==> src/rtl/instr_fetch_queue_if.sv <==
// Shared types and the bundled port interface for instr_fetch_queue.
// if_reason_t tags every fetched record with why its PC was chosen.
package instr_fetch_queue_pkg;
  typedef enum logic [2:0] {
    IF_PREFETCH   = 3'd0,
    IF_FENCE_I    = 3'd1,
    IF_PREDICT    = 3'd2,
    IF_MISPREDICT = 3'd3,
    IF_EMPTY      = 3'd4,
    IF_FLUSH      = 3'd5
  } if_reason_t;
endpackage

interface instr_fetch_queue_if #(
  parameter int XLEN = 64
);
  // redirect / translation context
  logic                              redir_valid_i;
  logic [XLEN-1:0]                   redir_pc_i;
  instr_fetch_queue_pkg::if_reason_t redir_reason_i;
  logic                              prv_i;
  logic                              sum_i;
  logic [XLEN-1:0]                   atp_i;
  // icache request
  logic                              req_valid_o;
  logic                              req_ready_i;
  logic [XLEN-1:0]                   req_pc_o;
  instr_fetch_queue_pkg::if_reason_t req_reason_o;
  logic                              req_prv_o;
  logic                              req_sum_o;
  logic [XLEN-1:0]                   req_atp_o;
  // icache response
  logic                              resp_valid_i;
  logic [31:0]                       resp_instr_i;
  logic                              resp_exception_i;
  // decode side
  logic                              o_valid;
  logic                              o_ready;
  logic [XLEN-1:0]                   o_pc;
  logic [31:0]                       o_instr;
  instr_fetch_queue_pkg::if_reason_t o_reason;
  logic                              o_ex_valid;

  // the fetch queue itself
  modport slave (
    input  redir_valid_i, redir_pc_i, redir_reason_i, prv_i, sum_i, atp_i,
    input  req_ready_i, resp_valid_i, resp_instr_i, resp_exception_i, o_ready,
    output req_valid_o, req_pc_o, req_reason_o, req_prv_o, req_sum_o, req_atp_o,
    output o_valid, o_pc, o_instr, o_reason, o_ex_valid
  );

  // surrounding pipeline / cache
  modport master (
    output redir_valid_i, redir_pc_i, redir_reason_i, prv_i, sum_i, atp_i,
    output req_ready_i, resp_valid_i, resp_instr_i, resp_exception_i, o_ready,
    input  req_valid_o, req_pc_o, req_reason_o, req_prv_o, req_sum_o, req_atp_o,
    input  o_valid, o_pc, o_instr, o_reason, o_ex_valid
  );
endinterface

==> src/rtl/instr_fetch_queue.sv <==
// Instruction fetcher: one outstanding icache request, DEPTH-entry response
// queue toward decode, redirect/flush with squashing of stale responses.
// Optional static branch prediction is enabled by defining the macro
// INSTR_FETCH_STATIC_BP_EN; without it fetch is strictly sequential.
module instr_fetch_queue
  import instr_fetch_queue_pkg::*;
#(
  parameter int              XLEN     = 64,
  parameter int              DEPTH    = 4,
  parameter logic [XLEN-1:0] RESET_PC = '0
) (
  input  logic               clk,
  input  logic               rst,
  instr_fetch_queue_if.slave bus
);

  localparam int PW = $clog2(DEPTH);
  localparam int CW = PW + 1;
  localparam logic [CW-1:0]   DEPTH_C   = CW'(DEPTH);
  localparam logic [PW-1:0]   PTR_ONE   = PW'(1'b1);
  localparam logic [XLEN-1:0] STEP2     = XLEN'(3'd2);
  localparam logic [XLEN-1:0] STEP4     = XLEN'(3'd4);
  localparam logic [XLEN-1:0] ALIGN_MSK = ~(XLEN'(1'b1));

  // IDLE may issue, WAIT has a live request out, STALE has a squashed
  // request out, HALT sits on an enqueued fault until redirected.
  typedef enum logic [1:0] {S_IDLE, S_WAIT, S_STALE, S_HALT} state_t;

  typedef struct packed {
    logic [XLEN-1:0] pc;
    logic [31:0]     instr;
    if_reason_t      reason;
    logic            ex;
  } entry_t;

  state_t          state_q;
  logic            req_valid_q;
  logic [XLEN-1:0] req_pc_q;
  if_reason_t      req_reason_q;
  logic [XLEN-1:0] npc_q;
  if_reason_t      npc_reason_q;
  logic            pend_q;
  logic [XLEN-1:0] pend_pc_q;
  if_reason_t      pend_reason_q;
  logic            prv_q;
  logic            sum_q;
  logic [XLEN-1:0] atp_q;
  entry_t          mem_q [DEPTH];
  logic [PW-1:0]   rptr_q;
  logic [PW-1:0]   wptr_q;
  logic [CW-1:0]   cnt_q;
  logic            o_valid_q;
  entry_t          head_q;

  logic            fire_s;
  logic            enq_s;
  logic            pop_s;
  logic            issue_s;
  entry_t          new_entry_s;
  logic [PW-1:0]   rptr_n_s;
  logic [CW-1:0]   cnt_n_s;
  entry_t          head_n_s;
  logic [XLEN-1:0] seq_pc_s;
  logic [XLEN-1:0] next_pc_s;
  if_reason_t      next_reason_s;

  // Handshake qualifiers and next queue occupancy/head; a redirect masks
  // both enqueue and pop because it flushes the queue in the same edge.
  always_comb begin
    fire_s      = req_valid_q & bus.req_ready_i;
    enq_s       = (state_q == S_WAIT) & bus.resp_valid_i & ~bus.redir_valid_i;
    pop_s       = bus.o_ready & (cnt_q != '0) & ~bus.redir_valid_i;
    issue_s     = (state_q == S_IDLE) & ~req_valid_q & ~bus.redir_valid_i & (cnt_q < DEPTH_C);
    new_entry_s = '{pc: req_pc_q, instr: bus.resp_instr_i, reason: req_reason_q,
                    ex: bus.resp_exception_i};
    rptr_n_s    = pop_s ? (rptr_q + PTR_ONE) : rptr_q;
    cnt_n_s     = cnt_q + CW'(enq_s) - CW'(pop_s);
    if (enq_s && (wptr_q == rptr_n_s)) begin
      head_n_s = new_entry_s;
    end else begin
      head_n_s = mem_q[rptr_n_s];
    end
    if (bus.resp_instr_i[1:0] == 2'b11) begin
      seq_pc_s = req_pc_q + STEP4;
    end else begin
      seq_pc_s = req_pc_q + STEP2;
    end
  end

`ifdef INSTR_FETCH_STATIC_BP_EN
  logic            bp_taken_s;
  logic [XLEN-1:0] bp_imm_s;

  // Static prediction: jumps taken, conditional branches taken when backward.
  always_comb begin
    bp_taken_s = 1'b0;
    bp_imm_s   = '0;
    if (bus.resp_instr_i[1:0] == 2'b11) begin
      case (bus.resp_instr_i[6:0])
        7'b1101111: begin
          bp_taken_s = 1'b1;
          bp_imm_s   = {{(XLEN-21){bus.resp_instr_i[31]}}, bus.resp_instr_i[31],
                        bus.resp_instr_i[19:12], bus.resp_instr_i[20],
                        bus.resp_instr_i[30:21], 1'b0};
        end
        7'b1100011: begin
          bp_taken_s = bus.resp_instr_i[31];
          bp_imm_s   = {{(XLEN-13){bus.resp_instr_i[31]}}, bus.resp_instr_i[31],
                        bus.resp_instr_i[7], bus.resp_instr_i[30:25],
                        bus.resp_instr_i[11:8], 1'b0};
        end
        default: begin
          bp_taken_s = 1'b0;
          bp_imm_s   = '0;
        end
      endcase
    end else if (bus.resp_instr_i[1:0] == 2'b01) begin
      case (bus.resp_instr_i[15:13])
        3'b101: begin
          bp_taken_s = 1'b1;
          bp_imm_s   = {{(XLEN-12){bus.resp_instr_i[12]}}, bus.resp_instr_i[12],
                        bus.resp_instr_i[8], bus.resp_instr_i[10:9], bus.resp_instr_i[6],
                        bus.resp_instr_i[7], bus.resp_instr_i[2], bus.resp_instr_i[11],
                        bus.resp_instr_i[5:3], 1'b0};
        end
        3'b110, 3'b111: begin
          bp_taken_s = bus.resp_instr_i[12];
          bp_imm_s   = {{(XLEN-9){bus.resp_instr_i[12]}}, bus.resp_instr_i[12],
                        bus.resp_instr_i[6:5], bus.resp_instr_i[2],
                        bus.resp_instr_i[11:10], bus.resp_instr_i[4:3], 1'b0};
        end
        default: begin
          bp_taken_s = 1'b0;
          bp_imm_s   = '0;
        end
      endcase
    end else begin
      bp_taken_s = 1'b0;
      bp_imm_s   = '0;
    end
    if (bp_taken_s) begin
      next_pc_s     = req_pc_q + bp_imm_s;
      next_reason_s = IF_PREDICT;
    end else begin
      next_pc_s     = seq_pc_s;
      next_reason_s = IF_PREFETCH;
    end
  end
`else
  // Sequential fetch only.
  always_comb begin
    next_pc_s     = seq_pc_s;
    next_reason_s = IF_PREFETCH;
  end
`endif

  // Fetch FSM, request channel, redirect capture and output queue.
  // After rst the FSM is IDLE and ignores responses, so a reply to a request
  // issued before reset is dropped (the cache is expected to reset as well).
  always_ff @(posedge clk) begin
    if (rst) begin
      state_q       <= S_IDLE;
      req_valid_q   <= 1'b0;
      req_pc_q      <= '0;
      req_reason_q  <= IF_PREFETCH;
      npc_q         <= '0;
      npc_reason_q  <= IF_PREFETCH;
      pend_q        <= 1'b1;
      pend_pc_q     <= RESET_PC & ALIGN_MSK;
      pend_reason_q <= IF_FENCE_I;
      prv_q         <= 1'b0;
      sum_q         <= 1'b0;
      atp_q         <= '0;
      rptr_q        <= '0;
      wptr_q        <= '0;
      cnt_q         <= '0;
      o_valid_q     <= 1'b0;
      head_q        <= '0;
      for (int i = 0; i < DEPTH; i++) begin
        mem_q[i] <= '0;
      end
    end else if (bus.redir_valid_i) begin
      // a redirect wins over any response, pop or pending request
      req_valid_q   <= 1'b0;
      pend_q        <= 1'b1;
      pend_pc_q     <= bus.redir_pc_i & ALIGN_MSK;
      pend_reason_q <= bus.redir_reason_i;
      prv_q         <= bus.prv_i;
      sum_q         <= bus.sum_i;
      atp_q         <= bus.atp_i;
      rptr_q        <= '0;
      wptr_q        <= '0;
      cnt_q         <= '0;
      o_valid_q     <= 1'b0;
      case (state_q)
        S_WAIT, S_STALE: state_q <= bus.resp_valid_i ? S_IDLE : S_STALE;
        S_IDLE:          state_q <= fire_s ? S_STALE : S_IDLE;
        S_HALT:          state_q <= S_IDLE;
        default:         state_q <= S_IDLE;
      endcase
    end else begin
      if (enq_s) begin
        mem_q[wptr_q] <= new_entry_s;
        wptr_q        <= wptr_q + PTR_ONE;
      end
      rptr_q    <= rptr_n_s;
      cnt_q     <= cnt_n_s;
      o_valid_q <= (cnt_n_s != '0);
      head_q    <= head_n_s;
      case (state_q)
        S_IDLE: begin
          if (fire_s) begin
            req_valid_q <= 1'b0;
            state_q     <= S_WAIT;
          end else if (issue_s) begin
            req_valid_q  <= 1'b1;
            req_pc_q     <= pend_q ? pend_pc_q : npc_q;
            req_reason_q <= pend_q ? pend_reason_q : npc_reason_q;
            pend_q       <= 1'b0;
          end
        end
        S_WAIT: begin
          if (bus.resp_valid_i) begin
            npc_q        <= next_pc_s;
            npc_reason_q <= next_reason_s;
            state_q      <= bus.resp_exception_i ? S_HALT : S_IDLE;
          end
        end
        S_STALE: begin
          if (bus.resp_valid_i) begin
            state_q <= S_IDLE;
          end
        end
        S_HALT:  state_q <= S_HALT;
        default: state_q <= S_IDLE;
      endcase
    end
  end

  assign bus.req_valid_o  = req_valid_q;
  assign bus.req_pc_o     = req_pc_q;
  assign bus.req_reason_o = req_reason_q;
  assign bus.req_prv_o    = prv_q;
  assign bus.req_sum_o    = sum_q;
  assign bus.req_atp_o    = atp_q;
  assign bus.o_valid      = o_valid_q;
  assign bus.o_pc         = head_q.pc;
  assign bus.o_instr      = head_q.instr;
  assign bus.o_reason     = head_q.reason;
  assign bus.o_ex_valid   = head_q.ex;

endmodule

==> src/flat_wrapper.sv <==
// flat-port wrapper written by rule: the top's interface ports become plain ports
module instr_fetch_queue_flat import instr_fetch_queue_pkg::*;
#(
  parameter int              XLEN     = 64,
  parameter int              DEPTH    = 4,
  parameter logic [XLEN-1:0] RESET_PC = '0
)
  (clk, rst, bus_redir_valid_i, bus_redir_pc_i, bus_redir_reason_i, bus_prv_i, bus_sum_i, bus_atp_i, bus_req_ready_i, bus_resp_valid_i, bus_resp_instr_i, bus_resp_exception_i, bus_o_ready, bus_req_valid_o, bus_req_pc_o, bus_req_reason_o, bus_req_prv_o, bus_req_sum_o, bus_req_atp_o, bus_o_valid, bus_o_pc, bus_o_instr, bus_o_reason, bus_o_ex_valid);
  instr_fetch_queue_if #(.XLEN(XLEN)) bus_i ();
  input  logic clk;
  input  logic rst;
  input wire logic [$bits(bus_i.redir_valid_i)-1:0] bus_redir_valid_i;
  input wire logic [$bits(bus_i.redir_pc_i)-1:0] bus_redir_pc_i;
  input wire logic [$bits(bus_i.redir_reason_i)-1:0] bus_redir_reason_i;
  input wire logic [$bits(bus_i.prv_i)-1:0] bus_prv_i;
  input wire logic [$bits(bus_i.sum_i)-1:0] bus_sum_i;
  input wire logic [$bits(bus_i.atp_i)-1:0] bus_atp_i;
  input wire logic [$bits(bus_i.req_ready_i)-1:0] bus_req_ready_i;
  input wire logic [$bits(bus_i.resp_valid_i)-1:0] bus_resp_valid_i;
  input wire logic [$bits(bus_i.resp_instr_i)-1:0] bus_resp_instr_i;
  input wire logic [$bits(bus_i.resp_exception_i)-1:0] bus_resp_exception_i;
  input wire logic [$bits(bus_i.o_ready)-1:0] bus_o_ready;
  output wire logic [$bits(bus_i.req_valid_o)-1:0] bus_req_valid_o;
  output wire logic [$bits(bus_i.req_pc_o)-1:0] bus_req_pc_o;
  output wire logic [$bits(bus_i.req_reason_o)-1:0] bus_req_reason_o;
  output wire logic [$bits(bus_i.req_prv_o)-1:0] bus_req_prv_o;
  output wire logic [$bits(bus_i.req_sum_o)-1:0] bus_req_sum_o;
  output wire logic [$bits(bus_i.req_atp_o)-1:0] bus_req_atp_o;
  output wire logic [$bits(bus_i.o_valid)-1:0] bus_o_valid;
  output wire logic [$bits(bus_i.o_pc)-1:0] bus_o_pc;
  output wire logic [$bits(bus_i.o_instr)-1:0] bus_o_instr;
  output wire logic [$bits(bus_i.o_reason)-1:0] bus_o_reason;
  output wire logic [$bits(bus_i.o_ex_valid)-1:0] bus_o_ex_valid;
  assign bus_i.redir_valid_i = bus_redir_valid_i;
  assign bus_i.redir_pc_i = bus_redir_pc_i;
  assign bus_i.redir_reason_i = bus_redir_reason_i;
  assign bus_i.prv_i = bus_prv_i;
  assign bus_i.sum_i = bus_sum_i;
  assign bus_i.atp_i = bus_atp_i;
  assign bus_i.req_ready_i = bus_req_ready_i;
  assign bus_i.resp_valid_i = bus_resp_valid_i;
  assign bus_i.resp_instr_i = bus_resp_instr_i;
  assign bus_i.resp_exception_i = bus_resp_exception_i;
  assign bus_i.o_ready = bus_o_ready;
  assign bus_req_valid_o = bus_i.req_valid_o;
  assign bus_req_pc_o = bus_i.req_pc_o;
  assign bus_req_reason_o = bus_i.req_reason_o;
  assign bus_req_prv_o = bus_i.req_prv_o;
  assign bus_req_sum_o = bus_i.req_sum_o;
  assign bus_req_atp_o = bus_i.req_atp_o;
  assign bus_o_valid = bus_i.o_valid;
  assign bus_o_pc = bus_i.o_pc;
  assign bus_o_instr = bus_i.o_instr;
  assign bus_o_reason = bus_i.o_reason;
  assign bus_o_ex_valid = bus_i.o_ex_valid;
  instr_fetch_queue #(.XLEN(XLEN), .DEPTH(DEPTH), .RESET_PC(RESET_PC)) u_core (.clk(clk), .rst(rst), .bus(bus_i));
endmodule
==> config.mk <==
export PLATFORM = ihp-sg13g2
export DESIGN_NAME = instr_fetch_queue_flat
export DESIGN_NICKNAME = d
export VERILOG_FILES = /design/src/rtl/instr_fetch_queue_if.sv /design/src/rtl/instr_fetch_queue.sv /design/src/flat_wrapper.sv
export SDC_FILE = /design/constraint.sdc
export NUM_CORES = 1
export LEC_CHECK = 0
export BUFFER_PORTS_ARGS = -buffer_cell sg13g2_buf_2
export CORE_UTILIZATION = 45
export CTS_CLUSTER_DIAMETER = 50
export DETAILED_ROUTE_END_ITERATION = 12
export PLACE_DENSITY = 0.65
export SLEW_MARGIN = 20
export SYNTH_ARGS = -nofsm -noshare
export SYNTH_HDL_FRONTEND = slang
export SYNTH_SLANG_ARGS = --single-unit
==> constraint.sdc <==
create_clock -name clk -period 4.2 [get_ports clk]
set_input_delay 0.63 -clock clk [delete_from_list [all_inputs] [get_ports clk]]
set_output_delay 0.63 -clock clk [all_outputs]
set_load 0.005 [all_outputs]
==> flow_metrics.py, run 1 <==
metrics = {
    "logic_synthesis": {
        "netlist_instances": 4202,
        "yosys.area.top_type": "dfrbpq_1",
        "ys_ff_latch": 775,
        "yosys-top-cells-count": "dfrbpq_1, nand2_1, o21ai_1, a21oi_1, buf_1",
        "ys_seq_area_share_pct": 51.1,
        "syn_area_per_cell_um2": 17.7,
        "syn_area_mm2": 0.0743,
        "synth.distinct_cells": 37,
        "synth.area.top_cells": "dfrbpq_1, mux4_1, nand2_1",
        "yosysWarnings": 1,
        "synth_top_area_share_pct": 51.1,
        "yosysMostFrequentCell": "dfrbpq_1",
        "ys.flop_type": "dfrbpq_1",
    },
    "clock_tree": {
        "ctsResizeCount": 0,
        "htree_levels": 5,
        "clock_latency_ns": 0.41,
        "path_clk_slew_ns": 0.02,
        "root_buffer": "buf_16",
        "cts_setup_buffers": 0,
        "cts_tree": "built",
        "cts.sinks": 775,
        "ctsHoldBuffers": 0,
        "cts_buffer_depth": 4,
        "cts_buffers": 186,
    },
    "critical_path": {
        "worst-path-stages": 10,
        "max_stage_delay_ns": 1.00,
        "cp-endpoint": "u_core.mem_q[2][54]$_SDFFCE_PN0P_",
        "cp_common_cell": "buf_1",
        "crit_slowest_cell": "nor3_1",
        "worstPathMaxFanout": 8,
        "setup.worst_path.class": "in2reg",
        "crit_family": "simple AND/OR/NAND/NOR gates",
        "r2r_start": "u_core.state_q[0]$_SDFFE_PP0P_",
        "startpoint_type": "input pin",
        "worstPathRequired_ns": 4.46,
        "regToRegSetupSlack_ns": 1.17,
        "worstPathArrival_ns": 3.37,
        "path_cells": "buf_2, nor2b_2, and2_1, nand2_2, buf_1, nor3_1, buf_1, buf_1, nand2_1, o21ai_1",
        "worstSetupEndpointType": "flop",
        "r2r-end": "u_core.mem_q[2][54]$_SDFFCE_PN0P_",
        "cp-startpoint": "bus_resp_valid_i",
        "critPathBufInv": 4,
        "reg2regPathDepth": 9,
    },
    "power": {
        "irDropWorstVdd_mv": 13.7,
        "comb_power_share_pct": 2.7,
        "p_clk_share_pct": 49.3,
        "power.leakage_nw": 5020,
        "p_switching_mw": 3.38,
        "swShare_pct": 16.0,
        "internal_power_mw": 17.8,
        "seqPwrFrac_pct": 48.0,
        "p_per_area_mw_per_mm2": 228,
    },
    "timing": {
        "fin_crit_sh_pct": 74.0,
        "maxSlewViolCount": 0,
        "final.setup.tns_ns": 0,
        "hold_viol_final": 0,
        "rsz0062_at_grt": "no",
        "max_freq_mhz": 322,
        "slew_headroom_pct": 51.2,
        "setup_viol": 0,
        "worst_pin_slew_ns": 1.22,
        "fanout_violations": 1,
        "finClkSkew_ns": 0.0151,
        "min_period_ns": 3.11,
    },
    "global_route": {
        "overflow": 0,
        "grt_max_degree": 17,
        "grt_pass1_vias": 34000,
        "antenna_found_initial": 0,
        "grt_pass1_wl_mm": 250,
        "grt_use_total_pct": 10.8,
    },
    "detailed_routing": {
        "vias": 32900,
        "dr_wl_metal3_mm": 74.8,
        "drt-total-wl_mm": 165,
        "drt_iter0_drc": 1722,
        "dr.pass1.iters": 5,
        "metal2_length_mm": 86.2,
        "wl_per_cell_um": 28.7,
        "metal4_length_mm": 4.24,
        "drcViolationCount": 0,
        "postRouteAntennaNets": 0,
        "viasPerCell": 5.73,
    },
    "die": {
        "io_pins": 407,
        "initial_core_util_pct": 45.3,
        "nWellTaps": 0,
        "chipHeight_um": 441,
        "die_width_um": 441,
        "core_mm2": 0.164,
        "row_count": 107,
        "design.die.area_mm2": 0.195,
    },
    "finish": {
        "final_cells": 5748,
        "fill_cells": 8668,
        "layout-drive-gt1-share_pct": 12.1,
        "area_growth_pct": 25.1,
        "multi_input_area_mm2": 0.0308,
        "regArea_mm2": 0.0380,
        "antenna_cells": 0,
        "layout.nets": 5826,
        "fin_util_pct": 56.7,
    },
    "status": {
        "violations": "fanout limit",
        "status": "finished with violations",
    },
    "min_path": {
        "min_path_cells": 2,
        "min_path_type": "reg2reg",
    },
    "placement": {
        "globalplace.congestion": 0.537,
        "io_buffer_count": 405,
        "dp_hpwl_mm": 127,
        "post-place-cells": 5466,
    },
    "flow_run": {
        "maxCapViolations": 0,
    },
}
-- routing by layer --
| layer | GRT usage, % | vias up | share of wire (%) |
|---|---|---|---|
| Metal4 | 0.190 | 5 | 2.6 |
| Metal3 | 17.9 | 564 | 45 |
| Metal2 | 25.7 | 14900 | 52 |
| Metal1 | - | 17500 | - |
| Metal5 | 0 | - | 0.012 |
-- placed cells by master, fill, tap and decap left out, drive strengths merged --
cell,count
buf,1199
dfrbpq,775
tiehi,775
nand2,764
o21ai,459
a21oi,423
and2,208
mux4,200
a22oi,200
nor2,174
inv,173
nand2b,135
nor2b,68
xor2,40
nand3,38
nor3,25
nand4,24
xnor2,18
and4,13
a21o,9
and3,8
nor4,7
or3,4
a221oi,2
or2,2
or4,2
nand3b,2
mux2,1
-- power by group through the flow --
stage	combinational, mW	clock, mW	sequential [mW]
after global routing	0.635	10.8	10.2
final	0.563	10.4	10.2
after CTS	0.554	10.5	10.2
after floorplan	0.347	0	10.2
after global placement	0.547	0	10.2
after detailed placement	0.552	0	10.2
-- through the flow --
step | power [mW] | setup slack, ns | cell area, um^2 | hold WS (ns)
after CTS | 21.2 | 1.15 | 93000 | 0.296
after floorplan | 10.6 | 2.33 | 79900 | 0.271
after global routing | 21.6 | 0.971 | 93000 | 0.300
after global placement | 10.8 | 0.733 | 82800 | 0.284
final | 21.2 | 1.09 | 93000 | 0.293
after detailed placement | 10.8 | 0.675 | 82800 | 0.289
-- final cells by class --
class	count	share of cell area, %
clock buffers	226	10.5
tie cells	775	6.05
flip-flops and latches	775	40.8
multi-input cells	2826	33.1
inverters	117	0.685
repair buffers	973	8.42
clock inverters	56	0.412
-- worst min-delay path by stage --
stage	slack, ns	end	start
after floorplan	0.27	u_core.npc_q[2]$_SDFFE_PP0P_	u_core.npc_q[2]$_SDFFE_PP0P_
after global placement	0.28	u_core.npc_q[2]$_SDFFE_PP0P_	u_core.npc_q[2]$_SDFFE_PP0P_
after detailed placement	0.29	u_core.npc_q[26]$_SDFFE_PP0P_	u_core.npc_q[26]$_SDFFE_PP0P_
after CTS	0.30	u_core.npc_q[26]$_SDFFE_PP0P_	u_core.npc_q[26]$_SDFFE_PP0P_
after global routing	0.30	u_core.bus.req_atp_o[18]$_SDFFE_PP0P_	bus_atp_i[18]
final	0.29	u_core.npc_q[26]$_SDFFE_PP0P_	u_core.npc_q[26]$_SDFFE_PP0P_
-- flip-flops by register name, summed over array words and instances, names as in the netlist, 32 cells and up --
name	count
u_core.npc_q	64
u_core.bus.o_instr	32
u_core.pend_pc_q	63
u_core.bus.o_pc	64
u_core.mem_q	400
u_core.bus.req_atp_o	64
u_core.bus.req_pc_o	64
-- cells by family (layout without fill, tap and decap cells) --
group           count (synthesis)  in the layout  synth area share, %
xor+xnor                       58             58                 1.13
buf+inv                       600           1372                 7.45
other cells                     1            775              0.00977
flops                         775            775                 51.1
simple gates                 1474           1474                 16.0
compound gates               1093           1093                 14.0
mux                           201            201                 10.3
-- worst register-to-register path, stage by stage, from the launching register on --
cell      delay, ns
dfrbpq_1       0.21
nor2b_2        0.16
and2_1         0.18
nand2_2        0.18
buf_1          0.28
nor3_1         1.00
buf_1          0.46
buf_1          0.26
nand2_1        0.10
o21ai_1        0.05
(Power assumes the default switching activity.)
==> run 2: changes to the inputs <==
clock period = 3.1 ns   (was 4.2 ns; I/O delays follow)
==> run 2 against run 1 <==
  * The run still ends with fanout limit unresolved
  * Critical endpoint is now u_core.bus.o_pc[6]$_SDFFE_PP0N_
  * Via count down 0.85%
  * Routed wire length fell by 0.30%
  * Largest cell class unchanged
  * First-iteration DRC count rose by 0.70%
==> flow_metrics.py, run 2 (same netlist as run 1, synthesis figures left out) <==
metrics = {
    "status": {
        "violations": "fanout limit",
        "status": "finished with violations",
    },
    "power": {
        "internal_power_mw": 23.2,
        "comb_power_share_pct": 2.8,
        "p_clk_share_pct": 47.3,
        "seqPwrFrac_pct": 49.9,
        "p_switching_mw": 4.39,
        "irDropWorstVdd_mv": 10.2,
        "power.leakage_nw": 5040,
        "swShare_pct": 15.9,
        "p_per_area_mw_per_mm2": 299,
    },
    "placement": {
        "dp_hpwl_mm": 127,
        "pre_cts_slack_ns": 0.464,
        "globalplace.congestion": 0.540,
        "io_buffer_count": 405,
    },
    "timing": {
        "fin_crit_sh_pct": 76.9,
        "setup_ws_ns": 0.717,
        "finClkSkew_ns": 0.0118,
        "max_freq_mhz": 420,
        "setup_viol": 0,
        "slew_headroom_pct": 72.6,
        "timing.hold.ws_ns": 0.238,
        "rsz0062_at_grt": "no",
        "min_period_ns": 2.38,
        "final.setup.tns_ns": 0,
        "hold_viol_final": 0,
        "worst_pin_slew_ns": 0.687,
        "maxSlewViolCount": 0,
        "fanout_violations": 1,
    },
    "detailed_routing": {
        "dr_wl_metal3_mm": 73.5,
        "metal2_length_mm": 87.4,
        "dr.pass1.iters": 4,
        "metal4_length_mm": 3.79,
        "drt-total-wl_mm": 165,
        "drcViolationCount": 0,
        "drt_iter0_drc": 1734,
        "vias": 32600,
        "viasPerCell": 5.69,
        "postRouteAntennaNets": 0,
        "wl_per_cell_um": 28.7,
    },
    "critical_path": {
        "worstPathRequired_ns": 3.36,
        "critPathBufInv": 6,
        "crit_family": "buffers and inverters",
        "path_cells": "inv_1, buf_1, nand3_1, a221oi_1, a21o_1, buf_1, buf_1, buf_1, buf_1, a22oi_1, o21ai_1",
        "max_stage_delay_ns": 0.31,
        "crit_slowest_cell": "a21o_1",
        "worstSetupEndpointType": "flop",
        "setup.worst_path.class": "reg2reg",
        "regToRegSetupSlack_ns": 0.72,
        "worstPathArrival_ns": 2.65,
        "worstPathMaxFanout": 8,
        "startpoint_type": "flop",
        "cp_common_cell": "buf_1",
    },
    "die": {
        "die_width_um": 441,
        "design.die.area_mm2": 0.195,
        "initial_core_util_pct": 45.3,
        "row_count": 107,
        "chipHeight_um": 441,
        "core_mm2": 0.164,
        "io_pins": 407,
        "nWellTaps": 0,
    },
    "clock_tree": {
        "cts_tree": "built",
        "path_clk_slew_ns": 0.02,
        "cts_setup_buffers": 0,
        "ctsHoldBuffers": 0,
        "root_buffer": "buf_16",
        "cts.sinks": 775,
        "clock_latency_ns": 0.40,
        "ctsResizeCount": 0,
        "htree_levels": 5,
        "cts_buffers": 178,
        "cts_buffer_depth": 4,
    },
    "finish": {
        "layout.nets": 5830,
        "layout-drive-gt1-share_pct": 12.0,
        "area_growth_pct": 24.2,
        "largest_register_ff_count": 400,
        "largest_register": "u_core.mem_q",
        "fill_cells": 8756,
        "antenna_cells": 0,
        "layout_common_cells": "dfrbpq_1, tiehi, nand2_1",
    },
    "global_route": {
        "grt_pass1_wl_mm": 248,
        "antenna_found_initial": 0,
        "grt_pass1_vias": 33700,
        "grt_use_total_pct": 10.7,
        "grt_max_degree": 17,
        "overflow": 0,
    },
    "min_path": {
        "min_path_type": "in2reg",
    },
    "flow_run": {
        "maxCapViolations": 0,
    },
}
-- run 2: cell count changes in the layout (fill, tap and decap cells not counted) --
cell    before  now
inv_2       25   14
buf_2      420  428
inv_1      142  144
buf_1      553  552
inv_4        6   11
buf_16     203  182
buf_4        0    5
buf_8       23   27
-- run 2: per-layer routing --
metal   track usage, %  up-vias  share of wire (%)
Metal5               0        -              0.041
Metal4           0.280        4                2.3
Metal3            17.4      529                 45
Metal2            25.9    14600                 53
Metal1               -    17500                  -
-- run 2: tightest hold or removal path: cells and delay by family --
kind / cells / cell delay, ns
buffers and inverters: 1 / 0.06
AO/OA/AOI/OAI: 1 / 0.05
AND/OR/NAND/NOR: 1 / 0.03
-- run 2: per-stage QoR --
step                      total power [mW]  std cells  cell area, um^2  util (%)
after CTS                             27.6       5739            92200      56.2
final                                 27.6       5739            92200      56.2
after global routing                  28.2       5739            92200      56.2
after detailed placement              14.6       5478            83000      50.6
after floorplan                       14.3       4976            79900         -
after global placement                14.6       5478            83000      50.6
-- run 2: final cells by class --
type / instances / area, um^2 / area share (%)
Sequential cell: 775 / 38000 / 41.2
Tie cell: 775 / 5620 / 6.10
Multi-Input combinational cell: 2826 / 30800 / 33.4
Inverter: 117 / 637 / 0.691
Clock buffer: 209 / 8890 / 9.64
Clock inverter: 52 / 368 / 0.399
Timing Repair Buffer: 985 / 7960 / 8.63
-- run 2: worst paths after layout --
kind | start | to | cells after the start
max | u_core.rptr_q[0]$_SDFF_PP0_ | u_core.bus.o_pc[6]$_SDFFE_PP0N_ | 11
min | bus_redir_pc_i[36] | u_core.pend_pc_q[36]$_SDFFE_PP0P_ | 3
max reg2reg | u_core.rptr_q[0]$_SDFF_PP0_ | u_core.bus.o_pc[6]$_SDFFE_PP0N_ | 11
min reg2reg | u_core.npc_q[2]$_SDFFE_PP0P_ | u_core.npc_q[2]$_SDFFE_PP0P_ | 2
-- run 2: power by group through the flow --
stage                     clock network (mW)  logic, mW  registers, mW
after floorplan                            0      0.470           13.8
after global placement                     0      0.737           13.9
after detailed placement                   0      0.746           13.9
after CTS                               13.1      0.749           13.8
after global routing                    13.6      0.857           13.8
final                                   13.1      0.760           13.8
==> run 3: changes to the inputs <==
PLACE_DENSITY = 0.67   (was 0.65)
clock period = 2.17 ns   (was 3.1 ns; I/O delays follow)
==> run 3 against run 2 <==
  * The flow still finishes with violations (fanout limit)
  * Via count increased by 1.7%
  * Register-to-register slack got worse by 0.53 ns
  * Total power increased by 43%
  * Global-route usage hardly changed
  * Sequential power is 43% higher
  * Largest cell class unchanged
  * Critical path type unchanged
  * Flip-flop and latch count unchanged
==> flow_metrics.py, run 3 (same netlist as run 1, synthesis figures left out) <==
metrics = {
    "finish": {
        "area_growth_pct": 25.2,
        "largest_register": "u_core.mem_q",
        "regArea_mm2": 0.0380,
        "antenna_cells": 0,
        "fin_util_pct": 56.7,
        "layout-drive-gt1-share_pct": 12.9,
        "largest_register_ff_count": 400,
        "multi_input_area_mm2": 0.0308,
        "fill_cells": 8665,
        "layout.nets": 5886,
        "layout_common_cells": "dfrbpq_1, tiehi, nand2_1",
    },
    "clock_tree": {
        "cts_buffer_depth": 4,
        "clock_latency_ns": 0.41,
        "cts_tree": "built",
        "root_buffer": "buf_16",
        "cts_buffers": 180,
        "path_clk_slew_ns": 0.02,
        "ctsResizeCount": 0,
        "cts.sinks": 775,
        "htree_levels": 5,
    },
    "timing": {
        "worst_pin_slew_ns": 0.676,
        "maxSlewViolCount": 0,
        "slew_headroom_pct": 73.0,
        "fin_crit_sh_pct": 91.5,
        "setup_viol": 0,
        "final.setup.tns_ns": 0,
        "hold_viol_final": 0,
        "finClkSkew_ns": 0.0135,
        "rsz0062_at_grt": "no",
        "fanout_violations": 1,
        "setup_ws_ns": 0.184,
        "min_period_ns": 1.99,
        "max_freq_mhz": 504,
    },
    "detailed_routing": {
        "drt-total-wl_mm": 165,
        "postRouteAntennaNets": 0,
        "viasPerCell": 5.73,
        "wl_per_cell_um": 28.5,
        "drt_iter0_drc": 1831,
        "drcViolationCount": 0,
        "vias": 33200,
        "dr.pass1.iters": 5,
    },
    "die": {
        "die_width_um": 441,
        "io_pins": 407,
        "chipHeight_um": 441,
        "core_mm2": 0.164,
        "row_count": 107,
        "design.die.area_mm2": 0.195,
        "initial_core_util_pct": 45.3,
        "nWellTaps": 0,
    },
    "placement": {
        "globalplace.congestion": 0.544,
        "io_buffer_count": 405,
        "pre_cts_slack_ns": 0.0211,
        "dp_hpwl_mm": 127,
    },
    "flow_run": {
        "maxCapViolations": 0,
    },
    "critical_path": {
        "startpoint_type": "flop",
        "worstPathArrival_ns": 2.26,
        "worstSetupEndpointType": "flop",
        "worstPathMaxFanout": 7,
        "setup.worst_path.class": "reg2reg",
        "worstPathRequired_ns": 2.44,
    },
    "global_route": {
        "grt_max_degree": 17,
        "grt_use_total_pct": 10.7,
        "grt_pass1_vias": 34000,
        "overflow": 0,
        "antenna_found_initial": 0,
        "grt_pass1_wl_mm": 248,
    },
    "power": {
        "power.leakage_nw": 5010,
        "p_per_area_mw_per_mm2": 425,
        "irDropWorstVdd_mv": 12.4,
        "p_total_mw": 39.5,
    },
    "min_path": {
        "min_path_type": "in2reg",
    },
    "status": {
        "violations": "fanout limit",
        "status": "finished with violations",
    },
}
run 3: cell types whose count changed in the layout (fill, tap and decap cells not counted):
cell,previous run,this run
inv_1,144,138
inv_2,14,19
inv_4,11,17
buf_2,428,462
buf_8,27,31
buf_16,182,186
dlygate4sd3_1,0,6
buf_1,552,548
buf_4,5,11
run 3: routing by layer:
layer   part of all wire (%)  track usage [%]  routed length (um)
Metal4                   3.0            0.425                5000
Metal2                    52             25.5               85000
Metal3                    45             17.7               74900
Metal5                0.0042                0                   7
run 3: stage by stage:
step                      hold WS (ns)  cells  area [um^2]
after floorplan                  0.271   4976        79900
after global placement           0.292   5526        83600
after detailed placement         0.296   5526        83600
after CTS                    0.0000977   5792        93000
after global routing           0.00102   5794        93000
final                           0.0948   5794        93000
run 3: what timing repair did:
action	in CTS	in global routing
endpoints found under the setup margin	0	0
hold buffers	4	2
setup buffers	0	0
endpoints found under the hold margin	4	2
run 3: critical path, cell delays in order (launching register included):
cell and delay (ns):
dfrbpq_1 0.23, inv_1 0.21, nand3_1 0.12, a221oi_1 0.19
a21o_1 0.12, buf_1 0.19, buf_1 0.19, buf_1 0.21
buf_1 0.23, a22oi_1 0.12, o21ai_1 0.06
run 3: area by class of cell:
type / count / share of cell area [%]
clock buffers: 205 / 9.55
clock inverters: 57 / 0.470
inverters: 117 / 0.685
multi-input cells: 2826 / 33.1
flip-flops and latches: 775 / 40.8
tie cells: 775 / 6.05
repair buffers: 1039 / 9.36
run 3: where the power goes:
group,switching (mW),internal (mW),total (mW)
clock network,5.53,13.2,18.8
logic,0.746,0.365,1.11
registers,0.0854,19.6,19.7
total,6.36,33.2,39.5
run 3: worst paths after layout:
check / startpoint / endpoint / slack [ns] / cells after the start
max: u_core.rptr_q[0]$_SDFF_PP0_ / u_core.bus.o_pc[17]$_SDFFE_PP0N_ / 0.18 / 10
min: bus_redir_pc_i[36] / u_core.pend_pc_q[36]$_SDFFE_PP0P_ / 0.09 / 3
min reg2reg: u_core.bus.req_atp_o[46]$_SDFFE_PP0P_ / u_core.bus.req_atp_o[46]$_SDFFE_PP0P_ / 0.30 / 2
max reg2reg: u_core.rptr_q[0]$_SDFF_PP0_ / u_core.bus.o_pc[17]$_SDFFE_PP0N_ / 0.18 / 10
